## config.mk

```make
export PLATFORM = asap7
export DESIGN_NAME = huffman_stream_unpacker
export DESIGN_NICKNAME = d
export VERILOG_FILES = /design/src/rtl/huffman_stream_unpacker.sv
export SDC_FILE = /design/constraint.sdc
export NUM_CORES = 1
export LEC_CHECK = 0
export BUFFER_PORTS_ARGS = -buffer_cell BUFx4_ASAP7_75t_R
export CORE_ASPECT_RATIO = 1.25
export CORE_UTILIZATION = 56
export CORNER = BC
export DETAILED_ROUTE_END_ITERATION = 10
export PLACE_DENSITY = 0.84
export SKIP_CTS_REPAIR_TIMING = 1
export SLEW_MARGIN = 20
export SYNTH_ARGS = -nofsm -noshare
export SYNTH_HDL_FRONTEND = slang
export SYNTH_SLANG_ARGS = --single-unit
```

## constraint.sdc

```tcl
# times in ps, capacitances in fF
create_clock -name clk -period 530 [get_ports clk]
set_clock_uncertainty 15 [all_clocks]
set_input_delay 53 -clock clk [delete_from_list [all_inputs] [get_ports clk]]
set_output_delay 53 -clock clk [all_outputs]
set_load 3 [all_outputs]
```

## src/rtl/huffman_stream_unpacker.sv

```systemverilog
// Bit-buffer front end for a Huffman decoder: unpacks MSB-first framed words and
// exposes a CODE_W-bit peek window that the decoder drains by a variable amount each cycle.
module huffman_stream_unpacker #(
  parameter  int WORD_W = 32,
  parameter  int CODE_W = 16,
  parameter  int BUF_W  = 2*WORD_W,
  localparam int CNT_W  = $clog2(BUF_W+1),
  localparam int LEN_W  = $clog2(CODE_W+1)
) (
  input  logic              clk,
  input  logic              rst,
  input  logic [WORD_W-1:0] in_data,
  input  logic              in_valid,
  input  logic              in_sop,
  input  logic              in_eop,
  output logic              in_ready,
  output logic [CODE_W-1:0] win_data,
  output logic              win_valid,
  output logic [CNT_W-1:0]  bit_count,
  input  logic              consume_en,
  input  logic [LEN_W-1:0]  consume_len,
  output logic              frame_active,
  output logic              frame_first,
  input  logic              flush,
  output logic              err
);

  typedef enum logic [1:0] {IDLE, RUN, TAIL} state_e;

  state_e             state_q, state_d;
  logic [BUF_W-1:0]   buf_q, buf_d;
  logic [CNT_W-1:0]   cnt_q, cnt_d;
  logic               first_q, first_d;
  logic               err_q, err_d;

  logic               load;
  logic               honour;
  logic               over;
  logic [CNT_W-1:0]   len_ext;
  logic [BUF_W-1:0]   shifted;
  logic [CNT_W-1:0]   cnt_after;
  logic [BUF_W-1:0]   word_ext;

  assign len_ext  = {{(CNT_W-LEN_W){1'b0}}, consume_len};
  assign word_ext = {in_data, {(BUF_W-WORD_W){1'b0}}};
  assign load     = in_valid & in_ready & ((state_q == IDLE & in_sop) | state_q == RUN);
  assign honour   = consume_en & win_valid & (consume_len != '0);
  assign over     = honour & (len_ext > cnt_q);

  // NOTE: the bit buffer is an ordinary register, not a RAM, so it is reset like any other state.
  // NOTE: sequential state uses non-blocking assignments so every register samples pre-edge values.
  always_ff @(posedge clk or posedge rst) begin
    if (rst) begin
      state_q <= IDLE;
      buf_q   <= '0;
      cnt_q   <= '0;
      first_q <= 1'b0;
      err_q   <= 1'b0;
    end else begin
      state_q <= state_d;
      buf_q   <= buf_d;
      cnt_q   <= cnt_d;
      first_q <= first_d;
      err_q   <= err_d;
    end
  end

  // Buffer bits below cnt_q are always zero, so a new word can simply be OR-ed in after the shift.
  always_comb begin
    // NOTE: every comb output gets a default first so no path can infer a latch.
    shifted   = buf_q;
    cnt_after = cnt_q;
    first_d   = first_q;
    err_d     = err_q;
    if (honour) begin
      first_d = 1'b0;
      if (over) begin
        err_d     = 1'b1;
        shifted   = '0;
        cnt_after = '0;
      end else begin
        shifted   = buf_q << len_ext;
        cnt_after = cnt_q - len_ext;
      end
    end
    buf_d = shifted;
    cnt_d = cnt_after;
    if (load) begin
      buf_d = shifted | (word_ext >> cnt_after);
      cnt_d = cnt_after + CNT_W'(WORD_W);
      if (state_q == IDLE) first_d = 1'b1;
    end
    if (flush) begin
      buf_d   = '0;
      cnt_d   = '0;
      first_d = 1'b0;
    end
  end

  always_comb begin
    state_d = state_q;
    unique case (state_q)
      IDLE: if (load) state_d = in_eop ? TAIL : RUN;
      RUN:  if (load && in_eop) state_d = TAIL;
      TAIL: if (cnt_q == '0) state_d = IDLE;
      default: state_d = IDLE;
    endcase
    if (flush) state_d = IDLE;
  end

  always_comb begin
    unique case (state_q)
      IDLE:    in_ready = 1'b1;
      RUN:     in_ready = (cnt_q <= CNT_W'(BUF_W-WORD_W));
      default: in_ready = 1'b0;
    endcase
    frame_active = (state_q != IDLE);
    frame_first  = first_q;
    err          = err_q;
    bit_count    = cnt_q;
    win_valid    = (cnt_q >= CNT_W'(CODE_W)) | (state_q == TAIL && cnt_q != '0);
    // Positions past the valid count read as padding ones.
    for (int i = 0; i < CODE_W; i++) begin
      win_data[CODE_W-1-i] = (CNT_W'(i) < cnt_q) ? buf_q[BUF_W-1-i] : 1'b1;
    end
  end

endmodule

```

==> results of run 1 <==
-- critical path: cells and delay by family, from the launching register on --
family	cells	cell delay [ps]
AND/OR/NAND/NOR	2	82
flip-flops	1	75
adder cells (fa/ha/maj)	3	90
buffers and inverters	1	29
AO/OA/AOI/OAI	5	142
-- per-layer routing --
layer  vias up  track usage  share of wire
M7           -      0.00151        0.00097
M4         270       0.0352           0.17
M3        2027        0.339           0.51
M1        5670            -              -
M2        8415        0.339           0.26
M5          19       0.0538          0.054
M6           2            0         0.0031
-- placed cells by master, fill, tap and decap left out, types with 26 or more instances in the layout --
cell type and n:
OR3x1 193, AND3x1 122, BUFx3 27, INVx1 86
AO222x2 34, AO221x1 42, NAND2x1 80, AO21x1 90
OA21x2 62, AO32x1 40, AND4x1 30, BUFx4 80
AND2x2 90, TIEHIx1 75, DFFASRHQNx1 75, OR2x2 26
OA211x2 156
-- logic make-up (layout without fill, tap and decap cells) --
| group | count (synthesis) | after routing | synth area share |
|---|---|---|---|
| buffers and inverters | 235 | 208 | 0.0914 |
| AO/OA/AOI/OAI | 553 | 553 | 0.419 |
| XOR/XNOR | 3 | 3 | 0.00286 |
| flip-flops | 75 | 75 | 0.169 |
| adder cells (fa/ha/maj) | 5 | 5 | 0.00520 |
| AND/OR/NAND/NOR | 581 | 581 | 0.312 |
| other | 1 | 75 | 0.000260 |
-- cell type report --
class | instances | share of cell area
Clock buffer | 13 | 0.00745
Clock inverter | 3 | 0.00157
Inverter | 90 | 0.0227
Multi-Input combinational cell | 1142 | 0.706
Sequential cell | 75 | 0.161
Tap cell | 142 | 0.0235
Tie cell | 75 | 0.0186
Timing Repair Buffer | 102 | 0.0584
-- power breakdown --
group | total [mW] | switching [mW] | internal, mW
Sequential | 0.192 | 0.0224 | 0.169
Combinational | 0.728 | 0.393 | 0.335
Clock | 0.142 | 0.0818 | 0.0601
-- per-stage QoR --
step	setup WS [ps]	power (mW)
2_1_floorplan	74.7	0.793
3_3_place_gp	65.0	0.899
3_5_place_dp	66.0	0.904
4_1_cts	77.3	1.04
5_1_grt	61.0	1.08
6_report	64.2	1.06
-- final timing paths --
kind,start,to,cells after the start,slack (ps)
min in group asynchronous,rst,bit_count[5],2,30
setup / recovery,bit_count[1],buf_q[43],11,64
hold reg to reg,err,err,1,25
setup reg to reg,bit_count[1],buf_q[43],11,64
hold / removal,in_eop,state_q[0],3,8
max in group asynchronous,rst,buf_q[28],3,358
-- sequential cells by signal (all words and copies together), names as in the netlist --
name         flops
bit_count        7
buf_q           64
err              1
frame_first      1
state_q          2
==> metrics.md, run 1 <==
| Metric | Value |
|---|---|
| Outcome | `completed` |
| Layout net count | `between 1,500 and 2,000` |
| Area grow syn2layout | `4.69%` |
| Via/cell ratio | `approximately 10` |
| CTS tree | `built` |
| Static leakage | `between 100 and 150 nW` |
| Min cycle time layout | `around 470 ps` |
| Fin area | `176 um2` |
| Hold Crit Class | `input pin to register` |
| CP max-delay cell | `DFFASRHQNx1` |
| Clock Tree Buf Depth | `2` |
| Share of cells above drive strength 1 | `0.375` |
| Area leader, netlist | `DFFASRHQNx1` |
| Final wirelength | `~5100 um` |
| Num rows | `71` |
| MaxCap Viol Count | `0` |
| Wire per inst | `3.12 um` |
| Worst hold slack | `7.53 ps` |
| Count leader, synth | `OR3x1` |
| Final Hold Fails | `0` |
| Filler cell count in the final layout | `around 1,500` |
| Global-route wire length before repair | `roughly 7500 um` |
| Die area | `374 um2` |
| Cell Count, Final, Fillers Out | `roughly 1,600` |
| Leading cell types by total area after synthesis | `DFFASRHQNx1, OA211x2, OR3x1, AND3x1, BUFx2` |
| Sink Count | `between 70 and 80` |
| Worst VDD drop | `roughly 2000 uV` |
| Placed cell count | `roughly 1,600` |
| Ys flop type | `DFFASRHQNx1` |
| DP HPWL | `around 3800 um` |
| Final GP Congestion | `0.703` |
| Worst path max stage delay | `approximately 75 ps` |
| Initial DRC Count | `between 700 and 800` |
| Die extent in y | `between 20 and 25 um` |
| Period utilisation layout | `0.879` |
| Vias post-DR | `between 15,000 and 20,000` |
| Routed Antenna Nets | `0` |
| Startpoint Class | `register` |
| CP Capture Type | `register` |
| Overflow after GRT | `0` |
| Count of cell types in the netlist | `47` |
| PD cells | `~6000 nW/um2` |
| M4 wire length | `just under 900 um` |
| CP arrival | `around 500 ps` |
| Final setup violation count | `0` |
| CTS root buffer | `BUFx4` |
| PortBufs | `71` |
| Post-synth top area share | `0.169` |
| Peak Freq | `2150 MHz` |
| Synth warn | `1` |
| # DRC | `0` |
| Cell Area, Synth | `approximately 170 um2` |
| CP Cell Sequence | `FAx1, FAx1, MAJx2, OAI21x1, OR3x1, BUFx3, AND2x2, OA211x2, AO21x1, AO211x2, OA211x2` |
| Final Core Density | `0.595` |
| Ant. Diodes | `0` |
| CTS clock-pin slew for the worst setup and hold paths | `roughly 21 ps` |
| Register Area | `about 28 um2` |
| Max-slew violations | `0` |
| Async S/R FF share, synth | `1.00` |
| Total clock buffers created by CTS | `9` |
| Slew @ Worst Pin | `between 200 and 300 ps` |
| Syn Area/Cell | `between 0.1 and 0.15 um2` |
| CP max FO | `45` |
| Mapped Cells | `around 1,500` |
| Placed cell area | `174 um2` |
| I/O pin count | `72` |
| CP Class | `register to register` |
| Die W | `between 15 and 20 um` |
| Area occupied by multi-input gates | `approximately 120 um2` |
| Total core area | `between 200 and 300 um2` |
| Worst-Skew Late Latency | `51 ps` |
| Top cells by count, synth | `OR3x1, OA211x2, BUFx2, AND3x1` |
| Max_slew headroom | `0.195` |
| DR pass1 iterations | `6` |
| H-tree depth | `3` |
| RSZ-0062 raised after global routing | `false` |
| Vias in the first global route | `13,759` |
| Yosys reg bits | `75` |
| GRT Total Usage | `0.159` |
| Initial Util | `0.568` |
| Setup TNS | `0 ps` |
| M2 wire length | `around 1300 um` |
| M3 WL | `roughly 2600 um` |
| Register area share after synthesis | `0.169` |
| Largest net degree at the start of global routing | `131` |
| Req. time, crit path | `~560 ps` |
Note: power is estimated with default switching activity, not from simulation.
==> inputs of run 2 (changes only) <==
Settings changed: CELL_PAD_IN_SITES_DETAIL_PLACEMENT set to 1, CELL_PAD_IN_SITES_GLOBAL_PLACEMENT set to 2, CORE_UTILIZATION 56 to 41, PLACE_DENSITY 0.84 to 0.92.
==> metrics.md, run 2 (synthesis gave the netlist of run 1 again) <==
| Metric | Value |
|---|---|
| Slew @ Worst Pin | `230 ps (-27.4 ps)` |
| Num rows | `83 (+17%)` |
| Min cycle time layout | `459 ps (-7.04 ps)` |
| CP arrival | `482 ps (-14 ps)` |
| Initial Util | `0.415 (-0.153)` |
| Layout net count | `1,542 (unchanged)` |
| Power Internal | `0.625 mW (+11%)` |
| Hold Crit Class | `input pin to register` |
| Psw | `0.508 mW (+2.2%)` |
| H-tree depth | `3 (unchanged)` |
| CP Capture Type | `register` |
| Final wirelength | `5760 um (+12%)` |
| Filler cell count in the final layout | `2,708 (+84%)` |
| Proportion of power drawn by the clock network | `0.179 (+0.045)` |
| Total core area | `405 um2 (+37%)` |
| Combinational power share | `0.650 (-0.036)` |
| M3 WL | `3090 um (+18%)` |
| Outcome | `completed` |
| Setup TNS | `0 ps (unchanged)` |
| Worst setup margin | `71.2 ps (+7.04 ps)` |
| Die area | `496 um2 (+33%)` |
| Sequential power share | `0.171 (-0.010)` |
| DP HPWL | `4410 um (+14%)` |
| I/O pin count | `72 (unchanged)` |
| MaxCap Viol Count | `0 (unchanged)` |
| Fin area | `178 um2 (+0.96%)` |
| Placed cell area | `175 um2 (+0.46%)` |
| Leading cell type in the layout, fill and taps excluded | `OR3x1` |
| Final Core Density | `0.439 (-0.156)` |
| Max-slew violations | `0 (unchanged)` |
| Largest net degree at the start of global routing | `124 (-5.3%)` |
| Die extent in y | `24.6 um (+15%)` |
| Final GP Congestion | `0.657 (-6.6%)` |
| Biggest register | `buf_q` |
| Worst hold slack | `9.19 ps (+1.66 ps)` |
| Peak Freq | `2180 MHz (+1.5%)` |
| Overflow after GRT | `0 (unchanged)` |
| Max_slew headroom | `0.281 (+0.0856)` |
| Worst-Skew Late Latency | `45 ps (-7 ps)` |
| Most frequent cells in the layout | `OR3x1, OA211x2, AND3x1` |
| Static leakage | `114 nW (+1.0%)` |
| Clock Tree Buf Depth | `2 (unchanged)` |
| Req. time, crit path | `553 ps (-7 ps)` |
| Startpoint Class | `register` |
| PortBufs | `71 (unchanged)` |
| Area grow syn2layout | `5.69%` |
| Placed cell count | `1,649 (+1.5%)` |
| Total clock buffers created by CTS | `9 (unchanged)` |
| CTS clock-pin slew for the worst setup and hold paths | `14 ps (-7 ps)` |
| CP Class | `register to register` |
| Ant. Diodes | `0 (unchanged)` |
| Vias in the first global route | `14,026 (+1.9%)` |
| CP max FO | `31 (-31%)` |
| Via/cell ratio | `9.80 (-1.9%)` |
| Worst VDD drop | `2250 uV (+15%)` |
| Power, Total | `1.13 mW (+6.7%)` |
| Sink Count | `75 (unchanged)` |
| Wire per inst | `3.46 um (+11%)` |
| DR pass1 iterations | `5 (-1)` |
| M4 wire length | `672 um (-24%)` |
| Max FFs per register | `64 (unchanged)` |
| Switching power share of the total | `0.449 (-0.0197)` |
| R2R depth | `11 (unchanged)` |
| PD cells | `6370 nW/um2 (+5.6%)` |
| Final setup violation count | `0 (unchanged)` |
| Die W | `20.1 um (+15%)` |
| Period utilisation layout | `0.866 (-0.0133)` |
| # DRC | `0 (unchanged)` |
| CTS tree | `built` |
| Placement Setup Slack | `76.1 ps (+10.1 ps)` |
| M2 wire length | `1830 um (+39%)` |
| Cell Count, Final, Fillers Out | `1,666 (+1.5%)` |
| Routed Antenna Nets | `0 (unchanged)` |
| Global-route wire length before repair | `8400 um (+11%)` |
| Vias post-DR | `16,324 (-0.48%)` |
| GRT Total Usage | `0.135 (-0.0237)` |
| Final Hold Fails | `0 (unchanged)` |
| Share of cells above drive strength 1 | `0.376 (+0.000667)` |
| Initial DRC Count | `578 (-23%)` |
| Min-Delay Path Depth | `2 (-1)` |
| RSZ-0062 raised after global routing | `false` |
| CTS root buffer | `BUFx8` |
==> run 2: cell types whose count changed in the layout (fill, tap and decap cells not counted), sizes merged <==
cell	before	now
BUF	115	116
INV	93	92
==> run 2: power by group through the flow <==
stage	Sequential (mW)	Clock (mW)	Combinational, mW
2_1_floorplan	0.191	0	0.603
3_3_place_gp	0.197	0	0.716
3_5_place_dp	0.197	0	0.721
4_1_cts	0.193	0.203	0.722
5_1_grt	0.195	0.210	0.752
6_report	0.194	0.203	0.736
==> run 2: metal layers <==
metal / track usage / share of wire
M3: 0.303 / 0.54
M6: 0 / 0.00052
M7: 0 / 0
M2: 0.297 / 0.32
M4: 0.0178 / 0.12
M5: 0.0300 / 0.029
==> run 2: layout make-up <==
class	count	area [um2]	share of cell area
clock buffers	14	2.36	0.0133
clock inverters	2	0.190	0.00107
inverters	90	4.01	0.0226
multi-input cells	1142	124	0.700
flip-flops and latches	75	28.4	0.160
well taps	166	4.84	0.0272
tie cells	75	3.28	0.0185
repair buffers	102	10.3	0.0580
==> run 2: worst max-delay path, cell delays in order, from the launching register on <==
cell and delay (ps):
DFFASRHQNx1 75, FAx1 33, FAx1 31, MAJx2 32, OA21x2 22, OR4x1 36, AND2x2 49, AO221x1 44
AO33x2 34, AO221x1 32, AO221x1 25, OA21x2 17
==> run 2: worst paths after layout <==
kind | endpoint | slack [ps] | startpoint
max | buf_q[29] | 71 | bit_count[1]
min | bit_count[6] | 9 | flush
max reg2reg | buf_q[29] | 71 | bit_count[1]
min reg2reg | err | 26 | err
max in group asynchronous | buf_q[25] | 344 | rst
min in group asynchronous | state_q[0] | 29 | rst
==> inputs of run 3 (changes only) <==
Settings changed: CTS_BUF_LIST set to BUFx8_ASAP7_75t_R BUFx16f_ASAP7_75t_R.
==> metrics.md, run 3 (synthesis gave the netlist of run 1 again) <==
| Metric | Value |
|---|---|
| Outcome | `completed` |
| Overflow after GRT | `0 (unchanged)` |
| Worst path max stage delay | `75 ps (about the same)` |
| Die extent in y | `24.6 um (unchanged)` |
| H-tree depth | `3 (unchanged)` |
| Min cycle time layout | `458 ps (-0.264 ps)` |
| Clock Tree Buf Depth | `2 (unchanged)` |
| Die W | `20.1 um (unchanged)` |
| # DRC | `0 (unchanged)` |
| Combinational power share | `0.665 (+0.015)` |
| Share of cells above drive strength 1 | `0.375 (-0.00133)` |
| Psw | `0.508 mW (about the same)` |
| Most frequent cells in the layout | `OR3x1, OA211x2, AND3x1` |
| CP Capture Type | `register` |
| Sink Count | `75 (unchanged)` |
| Num rows | `83 (unchanged)` |
| Power Internal | `0.596 mW (-4.5%)` |
| Area grow syn2layout | `5.45%` |
| Max-slew violations | `0 (unchanged)` |
| Fin area | `177 um2 (-0.23%)` |
| CP max-delay cell | `DFFASRHQNx1` |
| Initial Util | `0.415 (unchanged)` |
| GRT Total Usage | `0.135 (about the same)` |
| MaxCap Viol Count | `0 (unchanged)` |
| Worst setup margin | `71.5 ps (+0.264 ps)` |
| Peak Freq | `2180 MHz (about the same)` |
| Routed Antenna Nets | `0 (unchanged)` |
| Switching power share of the total | `0.460 (+0.0115)` |
| Period utilisation layout | `0.865 (about the same)` |
| Biggest register | `buf_q` |
| Max_slew headroom | `0.289 (+0.00833)` |
| Wire per inst | `3.46 um (about the same)` |
| Register Area | `28.4 um2 (unchanged)` |
| Sequential power share | `0.175 (+0.004)` |
| DR pass1 iterations | `5 (unchanged)` |
| Placement Setup Slack | `76.1 ps (unchanged)` |
| CTS clock-pin slew for the worst setup and hold paths | `14 ps (about the same)` |
| Worst-Skew Late Latency | `44 ps (about the same)` |
| WP buf/inv | `0 (unchanged)` |
| DP HPWL | `4410 um (unchanged)` |
| Setup TNS | `0 ps (unchanged)` |
| PD cells | `6230 nW/um2 (-2.2%)` |
| Max FFs per register | `64 (unchanged)` |
| Static leakage | `114 nW (-0.39%)` |
| Total core area | `405 um2 (unchanged)` |
| CP max FO | `31 (unchanged)` |
| Final Hold Fails | `0 (unchanged)` |
| Proportion of power drawn by the clock network | `0.159 (-0.020)` |
| Crit path max-delay family | `compound AO/OA/AOI/OAI gates` |
| Vias in the first global route | `14,047 (+0.15%)` |
| Final wirelength | `5770 um (about the same)` |
| Total clock buffers created by CTS | `9 (unchanged)` |
| Final setup violation count | `0 (unchanged)` |
| Ant. Diodes | `0 (unchanged)` |
| Area occupied by multi-input gates | `124 um2 (unchanged)` |
| Most common cell on crit path | `AO221x1` |
| CP Cell Sequence | `FAx1, FAx1, MAJx2, OA21x2, OR4x1, AND2x2, AO221x1, AO33x2, AO221x1, AO221x1, OA21x2` |
| CTS tree | `built` |
| Via/cell ratio | `9.74 (-0.57%)` |
| Placed cell area | `175 um2 (unchanged)` |
| Initial DRC Count | `606 (+4.8%)` |
| CP arrival | `482 ps (about the same)` |
| Leading cell type in the layout, fill and taps excluded | `OR3x1` |
| CTS root buffer | `BUFx8` |
| Hold Crit Class | `input pin to register` |
| Vias post-DR | `16,231 (-0.57%)` |
| Layout net count | `1,542 (unchanged)` |
| Die area | `496 um2 (unchanged)` |
| Final GP Congestion | `0.657 (unchanged)` |
| PortBufs | `71 (unchanged)` |
| Filler cell count in the final layout | `2,705 (-0.11%)` |
| Global-route wire length before repair | `8390 um (about the same)` |
| Worst VDD drop | `1760 uV (-22%)` |
| RSZ-0062 raised after global routing | `false` |
| Largest net degree at the start of global routing | `124 (unchanged)` |
| Slew @ Worst Pin | `227 ps (-2.66 ps)` |
| CP Class | `register to register` |
| Req. time, crit path | `553 ps (about the same)` |
| I/O pin count | `72 (unchanged)` |
| Startpoint Class | `register` |
## run 3: final timing paths
kind | from | end | slack, ps | cells past startpoint
setup / recovery | bit_count[1] | buf_q[29] | 72 | 11
max in group asynchronous | rst | buf_q[30] | 344 | 3
setup reg to reg | bit_count[1] | buf_q[29] | 72 | 11
hold / removal | flush | bit_count[6] | 9 | 2
min in group asynchronous | rst | state_q[0] | 33 | 2
hold reg to reg | err | err | 26 | 1
## run 3: routing by layer
metal  part of all wire  up-vias  global-route usage  wire length, um
M7                    0        -                   0                0
M6                    0        0                   0                0
M5                0.031        2              0.0312              181
M4                 0.12      151              0.0186              677
M3                 0.53     1428               0.302             3080
M2                 0.32     8980               0.295             1830
M1                    -     5670                   -                -
## run 3: final cells by class
class                      instances  share of cell area
clock buffer                      10             0.00986
multi-input combinational       1142               0.701
inverter                          90              0.0226
tie                               75              0.0185
tap                              166              0.0273
sequential                        75               0.160
clock inverter                     6             0.00222
timing repair buffer             102              0.0581
## run 3: worst register-to-register path, stage delays in order, from the launching register on
cell,delay (ps)
DFFASRHQNx1,75
FAx1,34
FAx1,31
MAJx2,32
OA21x2,22
OR4x1,36
AND2x2,50
AO221x1,48
AO33x2,35
AO221x1,33
AO221x1,27
OA21x2,17
## run 3: metrics by stage
step                hold slack (ps)  total power [mW]  cells  utilization
floorplan                      21.0             0.793   1527            -
global placement               25.7             0.912   1649        0.432
detailed placement             25.0             0.918   1649        0.432
CTS                            6.95              1.09   1665        0.437
global route                   7.53              1.13   1666        0.438
finish                         9.33              1.10   1666        0.438
## run 3: power by group through the flow
| stage | Sequential (mW) | Clock, mW | Combinational (mW) |
|---|---|---|---|
| 3_3_place_gp | 0.197 | 0 | 0.716 |
| 4_1_cts | 0.193 | 0.175 | 0.722 |
| 5_1_grt | 0.195 | 0.183 | 0.752 |
| 3_5_place_dp | 0.197 | 0 | 0.721 |
| 6_report | 0.194 | 0.176 | 0.735 |
| 2_1_floorplan | 0.191 | 0 | 0.603 |
